--- src/rtl/mini_cpu_p_if.sv ---
// Host-facing bundle of the mini_cpu_p core: run handshake, programming
// port, debug read port and architectural status.
interface mini_cpu_p_if #(
    parameter int DATA_W = 8,
    parameter int ADDR_W = 5
);
    logic              run;
    logic              prog_we;
    logic [ADDR_W-1:0] prog_addr;
    logic [DATA_W-1:0] prog_data;
    logic [ADDR_W-1:0] dbg_addr;
    logic [DATA_W-1:0] dbg_data;
    logic [DATA_W-1:0] eax;
    logic [DATA_W-1:0] ebx;
    logic [ADDR_W-1:0] pc;
    logic              carry;
    logic              zero;
    logic              busy;
    logic              halted;

    // Host side: drives requests and programming, observes the core.
    modport master (
        output run, prog_we, prog_addr, prog_data, dbg_addr,
        input  dbg_data, eax, ebx, pc, carry, zero, busy, halted
    );

    // Core side.
    modport slave (
        input  run, prog_we, prog_addr, prog_data, dbg_addr,
        output dbg_data, eax, ebx, pc, carry, zero, busy, halted
    );
endinterface

--- src/rtl/mini_cpu_p.sv ---
// mini_cpu_p: two-register accumulator machine with a unified program/data
// memory, a FETCH/EXEC state machine, run/halt handshake and host port.
// Optional build macro MINI_CPU_SINGLE_STEP_EN: each run pulse executes one
// instruction and the core returns to IDLE (HALT still enters HALT).
module mini_cpu_p #(
    parameter int DATA_W = 8,
    parameter int ADDR_W = 5
) (
    input  logic         step,
    input  logic         rst_n,
    mini_cpu_p_if.slave  bus
);

    localparam int DEPTH = 2 ** ADDR_W;

    typedef enum logic [1:0] {S_IDLE, S_FETCH, S_EXEC, S_HALT} state_t;

    localparam logic [1:0] OP_MISC  = 2'b00;
    localparam logic [1:0] OP_LOAD  = 2'b01;
    localparam logic [1:0] OP_ALU   = 2'b10;
    localparam logic [1:0] OP_STORE = 2'b11;

    state_t             state;
    logic [DATA_W-1:0]  mem [DEPTH];

    // Instruction register kept as its decoded fields; the ignored middle
    // bits of the word are never stored.
    logic [1:0]         ir_op;
    logic               ir_r;
    logic [ADDR_W-1:0]  ir_a;

    logic [DATA_W-1:0]  eax_q, ebx_q;
    logic [ADDR_W-1:0]  pc_q;
    logic               carry_q, zero_q, busy_q, halted_q;

    logic [DATA_W-1:0]  fetch_word;
    logic [DATA_W-1:0]  dest, src, mem_rd;
    logic [DATA_W:0]    alu_res;
    logic               alu_nop, is_halt, host_ok, st_en;

    // ALU: returns {carry, result}. SUB's top bit is the borrow (dest < src).
    function automatic logic [DATA_W:0] alu_op(input logic [2:0]        sel,
                                               input logic [DATA_W-1:0] d,
                                               input logic [DATA_W-1:0] s);
        logic [DATA_W:0] r;
        case (sel)
            3'd0:    r = {1'b0, d} + {1'b0, s};
            3'd1:    r = {1'b0, d} - {1'b0, s};
            3'd2:    r = {1'b0, d & s};
            3'd3:    r = {1'b0, d | s};
            3'd4:    r = {1'b0, d ^ s};
            default: r = {1'b0, d};
        endcase
        return r;
    endfunction

    assign fetch_word = mem[pc_q];
    assign mem_rd     = mem[ir_a];
    assign dest       = ir_r ? ebx_q : eax_q;
    assign src        = ir_r ? eax_q : ebx_q;
    assign alu_res    = alu_op(ir_a[2:0], dest, src);
    assign alu_nop    = (ir_a[2:0] > 3'd4);
    assign is_halt    = (ir_op == OP_MISC) && !ir_r && (ir_a == {ADDR_W{1'b1}});
    assign host_ok    = (state == S_IDLE) || (state == S_HALT);
    // Reset forces state to IDLE asynchronously, so an in-flight STORE is
    // dropped without needing reset in the memory path.
    assign st_en      = (state == S_EXEC) && (ir_op == OP_STORE);

    // Unified memory: STORE from the core, or host writes while not busy.
    always_ff @(posedge step) begin
        if (st_en)
            mem[ir_a] <= dest;
        else if (host_ok && bus.prog_we)
            mem[bus.prog_addr] <= bus.prog_data;
    end

    // Fetch/execute state machine with registered status outputs.
    always_ff @(posedge step or negedge rst_n) begin
        if (!rst_n) begin
            state    <= S_IDLE;
            ir_op    <= '0;
            ir_r     <= 1'b0;
            ir_a     <= '0;
            eax_q    <= '0;
            ebx_q    <= '0;
            pc_q     <= '0;
            carry_q  <= 1'b0;
            zero_q   <= 1'b0;
            busy_q   <= 1'b0;
            halted_q <= 1'b0;
        end else begin
            case (state)
                S_IDLE, S_HALT: begin
                    if (bus.run) begin
                        state    <= S_FETCH;
                        busy_q   <= 1'b1;
                        halted_q <= 1'b0;
                    end
                end
                S_FETCH: begin
                    ir_op <= fetch_word[DATA_W-1:DATA_W-2];
                    ir_r  <= fetch_word[DATA_W-3];
                    ir_a  <= fetch_word[ADDR_W-1:0];
                    pc_q  <= pc_q + ADDR_W'(1);
                    state <= S_EXEC;
                end
                S_EXEC: begin
                    case (ir_op)
                        OP_MISC: begin
                            if (ir_r)
                                pc_q <= ir_a;
                        end
                        OP_LOAD: begin
                            if (ir_r) ebx_q <= mem_rd;
                            else      eax_q <= mem_rd;
                            zero_q <= (mem_rd == '0);
                        end
                        OP_ALU: begin
                            if (!alu_nop) begin
                                if (ir_r) ebx_q <= alu_res[DATA_W-1:0];
                                else      eax_q <= alu_res[DATA_W-1:0];
                                carry_q <= alu_res[DATA_W];
                                zero_q  <= (alu_res[DATA_W-1:0] == '0);
                            end
                        end
                        default: ;
                    endcase
                    if (is_halt) begin
                        state    <= S_HALT;
                        busy_q   <= 1'b0;
                        halted_q <= 1'b1;
                    end else begin
`ifdef MINI_CPU_SINGLE_STEP_EN
                        state  <= S_IDLE;
                        busy_q <= 1'b0;
`else
                        state  <= S_FETCH;
`endif
                    end
                end
                default: state <= S_IDLE;
            endcase
        end
    end

    assign bus.dbg_data = mem[bus.dbg_addr];
    assign bus.eax      = eax_q;
    assign bus.ebx      = ebx_q;
    assign bus.pc       = pc_q;
    assign bus.carry    = carry_q;
    assign bus.zero     = zero_q;
    assign bus.busy     = busy_q;
    assign bus.halted   = halted_q;

endmodule

--- src/flat_wrapper.sv ---
// flat-port wrapper written by rule: the top's interface ports become plain ports
module mini_cpu_p_flat 
#(
    parameter int DATA_W = 8,
    parameter int ADDR_W = 5
)
  (step, rst_n, bus_run, bus_prog_we, bus_prog_addr, bus_prog_data, bus_dbg_addr, bus_dbg_data, bus_eax, bus_ebx, bus_pc, bus_carry, bus_zero, bus_busy, bus_halted);
  mini_cpu_p_if #(.DATA_W(DATA_W), .ADDR_W(ADDR_W)) bus_i ();
  input  logic step;
  input  logic rst_n;
  input wire logic [$bits(bus_i.run)-1:0] bus_run;
  input wire logic [$bits(bus_i.prog_we)-1:0] bus_prog_we;
  input wire logic [$bits(bus_i.prog_addr)-1:0] bus_prog_addr;
  input wire logic [$bits(bus_i.prog_data)-1:0] bus_prog_data;
  input wire logic [$bits(bus_i.dbg_addr)-1:0] bus_dbg_addr;
  output wire logic [$bits(bus_i.dbg_data)-1:0] bus_dbg_data;
  output wire logic [$bits(bus_i.eax)-1:0] bus_eax;
  output wire logic [$bits(bus_i.ebx)-1:0] bus_ebx;
  output wire logic [$bits(bus_i.pc)-1:0] bus_pc;
  output wire logic [$bits(bus_i.carry)-1:0] bus_carry;
  output wire logic [$bits(bus_i.zero)-1:0] bus_zero;
  output wire logic [$bits(bus_i.busy)-1:0] bus_busy;
  output wire logic [$bits(bus_i.halted)-1:0] bus_halted;
  assign bus_i.run = bus_run;
  assign bus_i.prog_we = bus_prog_we;
  assign bus_i.prog_addr = bus_prog_addr;
  assign bus_i.prog_data = bus_prog_data;
  assign bus_i.dbg_addr = bus_dbg_addr;
  assign bus_dbg_data = bus_i.dbg_data;
  assign bus_eax = bus_i.eax;
  assign bus_ebx = bus_i.ebx;
  assign bus_pc = bus_i.pc;
  assign bus_carry = bus_i.carry;
  assign bus_zero = bus_i.zero;
  assign bus_busy = bus_i.busy;
  assign bus_halted = bus_i.halted;
  mini_cpu_p #(.DATA_W(DATA_W), .ADDR_W(ADDR_W)) u_core (.step(step), .rst_n(rst_n), .bus(bus_i));
endmodule
--- config.mk ---
export PLATFORM = asap7
export DESIGN_NAME = mini_cpu_p_flat
export DESIGN_NICKNAME = d
export VERILOG_FILES = /design/src/rtl/mini_cpu_p_if.sv /design/src/rtl/mini_cpu_p.sv /design/src/flat_wrapper.sv
export SDC_FILE = /design/constraint.sdc
export NUM_CORES = 1
export LEC_CHECK = 0
export BUFFER_PORTS_ARGS = -buffer_cell BUFx2_ASAP7_75t_R
export CAP_MARGIN = 20
export CORE_ASPECT_RATIO = 1.2
export CORE_MARGIN = 1.2
export CORE_UTILIZATION = 30
export CORNER = TC
export CTS_CLUSTER_DIAMETER = 30
export DETAILED_ROUTE_END_ITERATION = 10
export PLACE_DENSITY_LB_ADDON = 0.1
export SLEW_MARGIN = 10
export SYNTH_ARGS = -nofsm -noshare
export SYNTH_HDL_FRONTEND = slang
export SYNTH_SLANG_ARGS = --single-unit
--- constraint.sdc ---
# times in ps, capacitances in fF
create_clock -name step -period 660 [get_ports step]
set_input_delay 0 -clock step [delete_from_list [all_inputs] [get_ports step]]
set_output_delay 0 -clock step [all_outputs]
set_load 5 [all_outputs]
; ---- Word-level counts from Yosys, hierarchy flattened
; Memory sizes are Yosys's and may differ from the RTL's. A register that Yosys moved wholly into a read port is not among the register bits.
; Index checks and enable logic that the tools add are counted.
[word_totals]
register_bits = 27
ramBits = 256
inputBits = 22
memories = 1
[classes]
n_addsub = 3
order_cmp = 1
n_eq_ne = 20
mux = 33
bitwise = 4
reduce_logical = 23
[mem_list]
columns = name, depth, word_bits, read_ports, rd_clocked_by_memory_dff, write_ports, line
row1 = u_core.mem, 32, 8, 3, 1, 1, mini_cpu_p.sv:24  ; logic [DATA_W-1:0] mem [DEPTH];
[ops]
columns = operator, n
row1 = 8-bit two-way mux, 9
row2 = 9-bit case mux with 5 select lines, 1
row3 = 8-bit case mux with 2 select lines, 2
row4 = 8-bit logical NOT, 2
row5 = 5-bit two-way mux, 3
row6 = 3-bit AND reduction, 4
row7 = 1-bit two-way mux, 11
row8 = 2-bit by 1-bit != test with 1-bit output (second input constant), 5
row9 = 5-bit case mux with 2 select lines, 1
row10 = 5-bit AND reduction, 2
row11 = 8-bit by 8-bit adder with 9-bit output, 1
row12 = 8-bit by 8-bit subtractor with 9-bit output, 1
row13 = 8-bit bitwise AND, 1
row14 = 2-bit == test (second input constant), 4
row15 = 2-bit != test (second input constant), 4
row16 = 8-bit bitwise OR, 1
row17 = 8-bit OR reduction, 1
row18 = 8-bit XOR, 1
row19 = 3-bit by 2-bit == test with 1-bit output (second input constant), 2
row20 = 1-bit case mux with 2 select lines, 3
row21 = 2-bit case mux with 3 select lines, 1
row22 = 2-bit nonzero test, 3
row23 = 5-bit by 1-bit adder with 5-bit output (second input constant), 1
row24 = 5-bit == test (second input constant), 1
row25 = 12 further kinds, 19

; ---- Depth between registers and ports, before layout
; Gate-level depths: netlist of run 1.
[logic_depth]
word_depth = 8
ltp_mapped = 16

; ---- Least setup slack after synthesis of run 1
; OpenSTA, ideal clock, no wires.
[synth_timing]
path_type = register -> register
startpoint = register u_core.ir_a[1]
endpoint = register u_core.ebx_q[7], in the netlist u_core.bus.ebx[7]
setup_ps = 8.6
arrival_ps = 483.0
required_time_ps = 651.4
slack_ps = 168.4
stages_incl_launch_ff = 16
path_buffers = 0
synth_period_minus_slack_ps = 491.6
cell_sequence = DFFASRHQNx1 AND2x2 AND2x2 OA211x2 OR4x1 NAND2x1 FAx1 OR3x1 INVx1 OAI22x1 AND3x1 AO31x2 OA211x2 AND3x1 OR4x1 AO22x2
[synth_between]
elab_chain_cells = 5
word_cells_on_any_way = 14
cone_classes = order compare (1) / eq/ne (5) / mux (5) / reduce/logical (2) / memory (1)
[synth_lines]
columns = item, line
row1 = "start, declared", mini_cpu_p.sv:30  ; logic [ADDR_W-1:0] ir_a;
row2 = "start signal, assigned", mini_cpu_p.sv:103  ; ir_a <= fetch_word[ADDR_W-1:0];
row3 = branches (longest 5 deep; another with memory read 32 x 8 bit), --
row4 = "end signal, assigned", mini_cpu_p.sv:114  ; if (ir_r) ebx_q <= mem_rd;
row5 = "end signal, assigned", mini_cpu_p.sv:120  ; if (ir_r) ebx_q <= alu_res[DATA_W-1:0];
row6 = "end, declared", mini_cpu_p.sv:32  ; logic [DATA_W-1:0] eax_q, ebx_q;
; Parallel ways; which one is timed is not known. The select of a mux whose other input is x is not followed.
; A chain may end at the register's enable or synchronous reset.

; ---- Worst setup path in the final report of run 1
[layout_timing]
startpoint = register u_core.ir_a[0]
endpoint = register u_core.eax_q[7], in the netlist u_core.bus.eax[7]
[layout_between]
elab_chain_cells = 5
word_cells_on_any_way = 14
cone_classes = order compare (1) / eq/ne (5) / mux (5) / reduce/logical (2) / memory (1)
[layout_lines]
columns = item, line
row1 = branches (longest 5 deep; another with memory read 32 x 8 bit), --
row2 = "end signal, assigned", mini_cpu_p.sv:115  ; else eax_q <= mem_rd;
row3 = "end signal, assigned", mini_cpu_p.sv:121  ; else eax_q <= alu_res[DATA_W-1:0];
row4 = "end, declared", mini_cpu_p.sv:32
; Parallel ways; which one is timed is not known. The select of a mux whose other input is x is not followed.

==> results of run 1 <==
[cells in the mapped netlist, types with 4 or more instances]
library cell,count
NAND2x1,526
OR4x1,9
NOR3x1,6
AO221x1,10
AOI21x1,15
OA21x2,312
OR3x1,243
BUFx6f,5
AO31x2,5
INVx1,243
AO21x1,254
AO32x1,10
AND2x2,35
AND3x1,102
DFFHQNx1,256
AND4x1,5
NOR2x1,33
BUFx2,239
XOR2x2,4
OAI21x1,8
DFFASRHQNx1,35
BUFx3,32
XNOR2x2,10
OR2x2,19
OA211x2,381
NAND3x1,5
[final cells by class]
cell class | instances | area share (%)
well taps | 328 | 2.919
flip-flops and latches | 291 | 26.83
multi-input cells | 2019 | 60.52
repair buffers | 125 | 3.587
tie cells | 35 | 0.4672
clock inverters | 3 | 0.1379
clock buffers | 29 | 2.265
inverters | 244 | 3.275
[registers in the layout, indices dropped and copies added, names as in the netlist, 2 cells and up]
| name | count |
|---|---|
| u_core.mem | 256 |
| u_core.bus.eax | 8 |
| u_core.bus.ebx | 8 |
| u_core.bus.pc | 5 |
| u_core.ir_a | 5 |
| u_core.ir_op | 2 |
| u_core.state | 2 |
[power by group]
group          internal (W)  total [W]  switching, W
clock network      0.000236   0.000441      0.000205
logic             0.0000281  0.0000674     0.0000389
registers          0.000496   0.000496             0
[worst max-delay path: cells and delay by family (launching register included)]
family,cells,cell delay (ps)
adders and majority gates,1,37
DFF,1,71
buffers and inverters,2,53
and+or+nand+nor,7,247
AOI/OAI and AO/OA,5,144
[logic make-up (layout without fill, tap and decap cells)]
group | Yosys count | in the layout | synth area share (%)
other cells | 1 | 35 | 0.01376
compound gates | 1014 | 1014 | 33.97
xor+xnor | 14 | 14 | 0.7063
flops | 291 | 291 | 27.66
fa+ha+maj | 4 | 4 | 0.1880
buf+inv | 520 | 401 | 9.953
simple gates | 987 | 987 | 27.51
[per-layer routing]
| metal | share of wire, % | GRT usage, % | vias to the layer above |
|---|---|---|---|
| M1 | - | - | 9612 |
| M2 | 38 | 24.69 | 15790 |
| M3 | 51 | 23.91 | 1681 |
| M4 | 8.6 | 2.022 | 123 |
| M5 | 2.4 | 1.883 | 0 |
| M6 | 0 | 0 | 0 |
| M7 | 0 | 0 | - |
[worst max-delay path by stage]
stage / from / end / slack [ps] / depth (start not counted)
finish: u_core.ir_a[0] / u_core.bus.eax[7] / 94 / 15
global route: u_core.ir_a[0] / u_core.bus.eax[7] / 81 / 15
CTS: u_core.ir_a[0] / u_core.bus.eax[7] / 99 / 15
detailed placement: u_core.ir_a[0] / u_core.bus.eax[7] / 104 / 15
global placement: u_core.ir_a[0] / u_core.bus.ebx[7] / 108 / 15
floorplan: u_core.ir_a[1] / u_core.bus.ebx[7] / 168 / 15
[cells in the final DEF (no fill, tap or decap), types with 15 or more instances in the layout]
| master | instances |
|---|---|
| NAND2x1 | 526 |
| OA21x2 | 312 |
| OR2x2 | 19 |
| TIEHIx1 | 35 |
| OA211x2 | 381 |
| BUFx3 | 42 |
| AOI21x1 | 15 |
| OR3x1 | 243 |
| AND3x1 | 102 |
| BUFx16f | 16 |
| NOR2x1 | 33 |
| DFFASRHQNx1 | 35 |
| INVx1 | 240 |
| AND2x2 | 35 |
| AO21x1 | 254 |
| DFFHQNx1 | 256 |
| BUFx2 | 69 |
[timing repair]
| item | in CTS | in global routing |
|---|---|---|
| hold buffers | 13 | 0 |
| setup endpoints to repair | 0 | 0 |
| hold endpoints to repair | 41 | 0 |
[metrics by stage]
stage	setup slack, ps	util [%]	cell area, µm²	power (W)
5_1_grt	81.16	31.25	327.7	0.001025
4_1_cts	98.80	31.16	326.8	0.001011
6_report	94.13	31.25	327.7	0.001004
2_1_floorplan	168.4	-	319.4	0.0005626
3_3_place_gp	108.4	30.32	318.0	0.0005783
3_5_place_dp	103.6	30.32	318.0	0.0005783
==> reports/qor.csv, run 1 <==
metric;value;unit
Clock transition at path regs;17;ps
minimum clock period;565.9;ps
Crit path arrival time;647;ps
root buffer selected by CTS;BUFx8;
Reg2Reg Launch Point;u_core.ir_a[0];
Total Wirelength;11.60;mm
Final ANT Viol Nets;0;
Seq cells post-synth;291;
Leakage Power;364.9;nW
routed length on M2;4.421;mm
grt ovf;0;
first-pass GRT wire length;15.89;mm
final-report setup violation count;0;
IO Pins;55;
initial core utilization;30.32;%
Synth area leaders;DFFHQNx1 (23%), NAND2x1 (14%), OA211x2 (14%);
# fillers;5006;
DR pass1 iterations;5;
Hold Fails Final Rpt;0;
Layout Skew;10.96;ps
RR Endpoint;u_core.bus.eax[7];
flop2flop setup slack;94;ps
GR Util All Layers;10.90;%
crit-path max FO;15;
post-synthesis area per instance;0.1123;µm²
Yosys top cell area share;23.48;%
unrepaired setup endpoints after global routing;false;
routed via count;27200;
H-tree lvl count;1;
Slew @ Worst Pin;315.1;ps
largest area contributor in the netlist;DFFHQNx1;
DR iter-0 viols;711;
final slew viol count;0;
DR WL M3;5.909;mm
RD Place Congestion;0.5978;
share of layout cells above drive strength 1;34.20;%
Setup crit end kind;flop;
Setup crit start kind;flop;
Placed Cells;3027;
Layout area overhead;3.073;%
Die ar.;1222;µm²
vias in the first global route;22870;
Placeable Area;1049;µm²
number of max-cap violations;0;
Post-Syn Area;317.9;µm²
final std cells w/o fill;3074;
Final #Nets;2758;
CTS tree;done;
M4 routed WL;994;µm
diode count;0;
clk sinks;291;
Buffers on Ports;54;
status;finished clean;
Avg Vias per Cell;8.849;
Cell variety after synth;41;
Max Clk Rate;1.767;GHz
critical path's slowest cell;DFFASRHQNx1;
period utilization;85.74;%
drt drc;0;
crit path kind;reg2reg;
multi-input logic area;198.3;µm²
Worst VDD drop;1.910;mV
CP required;741;ps
register cell area after layout;87.92;µm²
register area share after synthesis;27.66;%
Syn. warnings;1;
PostCTS Resize Cnt;0;
largest net degree at the start of global routing;146;
Hold WC Path Type;in2async;
cells on worst reg2reg path;15;
Top FF cell, synth;DFFHQNx1;
Die Ht;38.06;µm
WHS;8.668;ps
Power per Cell Area;3065;nW/µm²
Num CTS Buffers;19;
crit path cell chain;INVx1, AND2x2, OA211x2, OR4x1, NAND2x1, FAx1, OR3x1, INVx1, OAI22x1, AND3x1, AO31x2, OA211x2, AND3x1, OR4x1, AO22x2;
hpwl dp;7.487;mm
Routed WL per cell;3.774;µm
Die Wd;32.12;µm
Clock Path Buffers;3;
row count;131;
asr flop ratio synth;12.03;%
Clk Latency, worst-skew pair;94;ps
setup bufs post-CTS;0;
CP peak stage delay;71;ps
Setup TNS;0;ps
Synth Instances;2831;
relative slew slack;1.524;%
(Power assumes the default switching activity.)
==> inputs of run 2 (changes only) <==
- PLACE_DENSITY: not set -> 0.55
- PLACE_DENSITY_LB_ADDON: 0.1 -> not set
==> run 2 against run 1 <==
Net effect: the run now ends with slew limit unresolved; clock power grew 2%; utilization grew 0.079 points; maximum frequency fell by 3.9%; setup slack worse by 23 ps; power up 0.67%; sequential share of layout area decreased by 0.068 points; first-iteration DRC count is 12% lower; sequential cell count unchanged; wire length down 12%.
==> reports/qor.csv, run 2 (same netlist as run 1, synthesis figures left out) <==
metric;value;unit;change
period utilization;89.18;%;+3.4 points
Net Sw Frac;25.08;%;+0.81 points
Final #Nets;2760;;+0.073%
relative slew slack;-3.879;%;-5.4 points
CP required;734;ps;-7 ps
Placeable Area;1049;µm²;unchanged
clk sinks;291;;unchanged
flop2flop setup slack;71;ps;-23 ps
Psw;0.0002536;W;+4.0%
root buffer selected by CTS;BUFx8;;
cells on worst reg2reg path;10;;-5
Clock Path Buffers;3;;unchanged
critical path's slowest cell;OA211x2;;
Reg2Reg Launch Point;u_core.ir_a[0];;
final-report setup violation count;0;;unchanged
crit-path max FO;108;;+93
Final Core Density;31.33;%;+0.079 points
Num CTS Buffers;19;;unchanged
failing checks;slew limit;;
Die ar.;1222;µm²;unchanged
Routed WL per cell;3.303;µm;-12%
Layout Skew;12.21;ps;+1.257 ps
unrepaired setup endpoints after global routing;false;;
most frequent cells in the layout;NAND2x1 (526), OA211x2 (381), OA21x2 (312);;
crit path kind;reg2reg;;
first-pass GRT wire length;14.21;mm;-11%
Gate power share;6.6;%;about the same
routed via count;26560;;-2.4%
most common cell after layout, fill and taps aside;NAND2x1;;
Setup TNS;0;ps;unchanged
Slew @ Worst Pin;332.4;ps;+17.29 ps
Crit path arrival time;663;ps;+15 ps
crit path cell chain;BUFx10, BUFx24, OA211x2, OR3x1, AND3x1, OR3x1, NAND2x1, AND5x1, AO31x2, AO31x2;;
CTS tree;done;;
Final ANT Viol Nets;0;;unchanged
Sequential Power Share;49.0;%;-0.4 points
share of layout cells above drive strength 1;34.33;%;+0.13 points
RD Place Congestion;0.5962;;-0.27%
GR Util All Layers;9.537;%;-1.4 points
Largest Register;u_core.mem;;
row count;131;;unchanged
RR Endpoint;u_core.bus.zero;;
Total Wirelength;10.17;mm;-12%
routed length on M2;3.844;mm;-13%
Buffers on Ports;54;;unchanged
M4 routed WL;936;µm;-5.8%
Avg Vias per Cell;8.628;;-2.5%
Layout area overhead;3.334;%;
initial core utilization;30.32;%;unchanged
Setup crit start kind;flop;;
status;complete, but fails checks;;
drt drc;0;;unchanged
Clock power frac;44.4;%;+0.5 points
hpwl dp;6.438;mm;-14%
Leakage Power;366.1;nW;+0.31%
Clock transition at path regs;20;ps;+3 ps
largest net degree at the start of global routing;220;;+51%
minimum clock period;588.6;ps;+22.74 ps
Hold WC Path Type;in2async;;
PostCTS Resize Cnt;0;;unchanged
Int Pwr;0.0007570;W;-0.40%
DR pass1 iterations;5;;unchanged
Worst VDD drop;2.024;mV;+6.0%
grt ovf;0;;unchanged
Clk Latency, worst-skew pair;97;ps;+3 ps
IO Pins;55;;unchanged
Max Clk Rate;1.699;GHz;-3.9%
final slew viol count;24;;+24
Setup crit end kind;flop;;
Power per Cell Area;3078;nW/µm²;+0.42%
number of max-cap violations;0;;unchanged
Die Ht;38.06;µm;unchanged
max reg flops;256;;unchanged
vias in the first global route;21900;;-4.2%
DR iter-0 viols;629;;-12%
H-tree lvl count;1;;unchanged
setup bufs post-CTS;0;;unchanged
Hold Fails Final Rpt;0;;unchanged
CP peak stage delay;81;ps;+10 ps
Die Wd;32.12;µm;unchanged
diode count;0;;unchanged
DR WL M3;5.217;mm;-12%
run 2: how the worst max path moves through the flow:
stage	start	endpoint	slack (ps)
after global routing	u_core.ir_a[1]	u_core.bus.ebx[7]	82
after floorplan	u_core.ir_a[1]	u_core.bus.ebx[7]	168
after CTS	u_core.ir_a[1]	u_core.bus.ebx[7]	108
after detailed placement	u_core.ir_a[1]	u_core.bus.ebx[7]	110
final	u_core.ir_a[0]	u_core.bus.zero	71
after global placement	u_core.ir_a[1]	u_core.bus.ebx[7]	106
run 2: worst max-delay path, delay by kind of cell (launching register included):
family	cells	cell delay [ps]
flops	1	74
compound gates	3	129
buf+inv	2	102
simple gates	5	156
run 2: cell type report:
type / count / area, µm²
clock buffer: 25 / 6.998
clock inverter: 9 / 1.181
fill: 5162 / 720.1
inverter: 244 / 10.75
multi-input combinational: 2019 / 198.3
sequential: 291 / 87.92
tap: 328 / 9.564
tie: 35 / 1.531
timing repair buffer: 127 / 12.26
run 2: per-stage QoR:
stage / worst slack [ps] / hold WS, ps / area (µm²) / instances / total power (W)
after floorplan: 168.4 / -21.16 / 319.4 / 2865 / 0.0005626
after global placement: 106.0 / 30.32 / 318.0 / 3027 / 0.0005777
after detailed placement: 109.9 / 30.56 / 318.0 / 3027 / 0.0005776
after CTS: 107.5 / 7.322 / 327.2 / 3075 / 0.001013
after global routing: 81.96 / 5.155 / 328.5 / 3078 / 0.001030
final: 71.39 / 0.2634 / 328.5 / 3078 / 0.001011
run 2: per-layer routing:
metal  global-route usage, %  vias to the layer above  part of all wire, %
M1                         -                     9618                    -
M2                     21.99                    15310                   38
M3                     21.01                     1534                   51
M4                     1.626                       95                  9.2
M5                     1.210                        2                  1.7
M6                         0                        0               0.0098
M7                         0                        -                    0
run 2: repair_timing:
item                                    CTS  global route
endpoints found under the setup margin    0             0
hold buffers                             14             0
endpoints found under the hold margin    48             0
run 2: power groups by stage:
stage                     combinational (W)  clock, W  sequential [W]
after floorplan                   0.0000493         0        0.000513
after global placement            0.0000644         0        0.000513
after detailed placement          0.0000643         0        0.000513
after CTS                         0.0000657  0.000451        0.000497
after global routing              0.0000692  0.000466        0.000494
final                             0.0000668  0.000449        0.000495
==> inputs of run 3 (changes only) <==
- clock period: 660 -> 700 ps (I/O delays scaled with it)
==> run 3 against run 2 <==
Net effect: the run ends with setup timing unresolved; via count grew 0.50%; final cell count shrank 0.19%; critical path depth grew 2; clock-buffer cell count grew 5; clock power is essentially flat; power shrank 3.3%; global-route usage grew 0.055 points; first-iteration DRC count grew 16%; sequential cell count is the same; hold slack gained 6.4 ps; sequential share of layout area is essentially flat.
==> reports/qor.csv, run 3 (same netlist as run 1, synthesis figures left out) <==
metric;value;unit;change
largest net degree at the start of global routing;190;;-14%
H-tree lvl count;1;;unchanged
fin area;328.4;µm²;about the same
number of max-cap violations;0;;unchanged
initial core utilization;30.32;%;unchanged
crit path cell chain;BUFx10, BUFx24, BUFx24, BUFx6f, OA211x2, OR3x1, AND3x1, OR3x1, AOI21x1, AND5x1, AO31x2, AO31x2;;
critical path's top delay family;buffers and inverters;;
hpwl dp;6.662;mm;+3.5%
Final Core Density;31.32;%;about the same
Die ar.;1222;µm²;unchanged
Max Clk Rate;1.367;GHz;-20%
final slew viol count;0;;-100%
relative slew slack;13.39;%;+17 points
Setup crit start kind;flop;;
DR pass1 iterations;4;;-1
Die Ht;38.06;µm;unchanged
Worst VDD drop;1.405;mV;-31%
first-pass GRT wire length;14.24;mm;+0.22%
unrepaired setup endpoints after global routing;false;;
Routed WL per cell;3.345;µm;+1.3%
Final ANT Viol Nets;0;;unchanged
root buffer selected by CTS;BUFx8;;
Total Wirelength;10.28;mm;+1.1%
routed length on M2;3.805;mm;-1.0%
IO Pins;55;;unchanged
DR iter-0 viols;728;;+16%
drt drc;0;;unchanged
Power per Cell Area;2977;nW/µm²;-3.3%
row count;131;;unchanged
share of layout cells above drive strength 1;34.15;%;-0.18 points
vias in the first global route;21580;;-1.5%
CP peak stage delay;79;ps;-2 ps
status;complete, but fails checks;;
Placeable Area;1049;µm²;unchanged
M4 routed WL;914;µm;-2.4%
final-report setup violation count;1;;+1
crit-path max FO;94;;-13%
PostCTS Resize Cnt;0;;unchanged
# fillers;5152;;-0.19%
Clock Path Buffers;3;;unchanged
Crit path arrival time;802;ps;+139 ps
Largest Register;u_core.mem;;
Final #Nets;2755;;-0.18%
Layout Skew;10.43;ps;-1.786 ps
crit path kind;reg2reg;;
max reg flops;256;;unchanged
Clock transition at path regs;18;ps;-2 ps
minimum clock period;731.6;ps;+143.0 ps
grt ovf;0;;unchanged
Avg Vias per Cell;8.688;;+0.70%
Post-DP Area;317.8;µm²;about the same
GR Util All Layers;9.592;%;+0.055 points
Slew @ Worst Pin;277.2;ps;-55.26 ps
Placed Cells;3025;;-0.066%
buffer and inverter count on the worst path;4;;+2
RD Place Congestion;0.5876;;-1.4%
failing checks;setup timing;;
Leakage Power;366.7;nW;+0.18%
Hold WC Path Type;in2async;;
CP required;770;ps;+36 ps
Buffers on Ports;54;;unchanged
final setup margin;-31.59;ps;-103.0 ps
clk sinks;291;;unchanged
final std cells w/o fill;3072;;-0.19%
Num CTS Buffers;19;;unchanged
Clk Latency, worst-skew pair;95;ps;-2 ps
Die Wd;32.12;µm;unchanged
critical path's slowest cell;OA211x2;;
routed via count;26690;;+0.50%
diode count;0;;unchanged
most frequent cells in the layout;NAND2x1 (526), OA211x2 (381), OA21x2 (312);;
Setup crit end kind;flop;;
DR WL M3;5.374;mm;+3.0%
CTS tree;done;;
Layout area overhead;3.321;%;about the same
period utilization;104.5;%;+15 points
most common cell after layout, fill and taps aside;NAND2x1;;
Hold Fails Final Rpt;0;;unchanged
[run 3: layout make-up]
type | count | area, µm² | area share [%]
sequential | 291 | 87.92 | 26.77
multi-input combinational | 2019 | 198.3 | 60.37
tap | 328 | 9.564 | 2.912
tie | 35 | 1.531 | 0.4661
timing repair buffer | 122 | 11.87 | 3.613
clock buffer | 30 | 8.267 | 2.517
inverter | 244 | 10.75 | 3.272
clock inverter | 3 | 0.2624 | 0.07990
[run 3: per-layer routing]
metal  GRT usage (%)  vias to the layer above  part of all wire, %
M7                 0                        -                    0
M6                 0                        0                    0
M5             1.288                        0                  1.8
M4             1.351                      123                  8.9
M3             21.50                     1733                   52
M2             21.87                    15230                   37
M1                 -                     9607                    -
[run 3: what timing repair did]
| item | 4_1_cts | 5_1_grt |
|---|---|---|
| setup buffers | 0 | 0 |
| hold endpoints to repair | 39 | 0 |
| hold buffers | 11 | 0 |
[run 3: power by group]
part           leakage (nW)  internal [W]  switching [W]
combinational           293     0.0000268      0.0000359
clock                  13.2      0.000252       0.000195
sequential             60.5      0.000468              0
total                   367      0.000746       0.000231
[run 3: worst min-delay path: stages]
cell and delay (ps):
BUFx2 13, BUFx2 15, BUFx2 16, BUFx2 16
BUFx2 16, BUFx2 68
[run 3: final timing paths]
| check | cells past startpoint | start | end | slack, ps |
|---|---|---|---|---|
| worst min-delay path | 6 | rst_n | u_core.bus.ebx[4] | 7 |
| worst min register to register | 2 | u_core.bus.busy | u_core.bus.busy | 69 |
| max in group asynchronous | 6 | rst_n | u_core.bus.pc[3] | 636 |
| worst max register to register | 12 | u_core.ir_a[0] | u_core.bus.zero | -32 |
| min in group step | 4 | bus_prog_data[5] | u_core.mem[13][5] | 7 |
| worst max-delay path | 12 | u_core.ir_a[0] | u_core.bus.zero | -32 |
[run 3: per-stage QoR]
| stage | setup TNS [ps] | setup WS, ps | hold WS, ps | total power (W) |
|---|---|---|---|---|
| after floorplan | 0 | 208.4 | -21.16 | 0.0005305 |
| final | -31.59 | -31.59 | 6.631 | 0.0009778 |
| after global routing | 0 | 2.053 | 3.878 | 0.0009949 |
| after global placement | 0 | 130.6 | 30.96 | 0.0005446 |
| after detailed placement | 0 | 129.2 | 30.10 | 0.0005444 |
| after CTS | 0 | 120.5 | 3.482 | 0.0009795 |
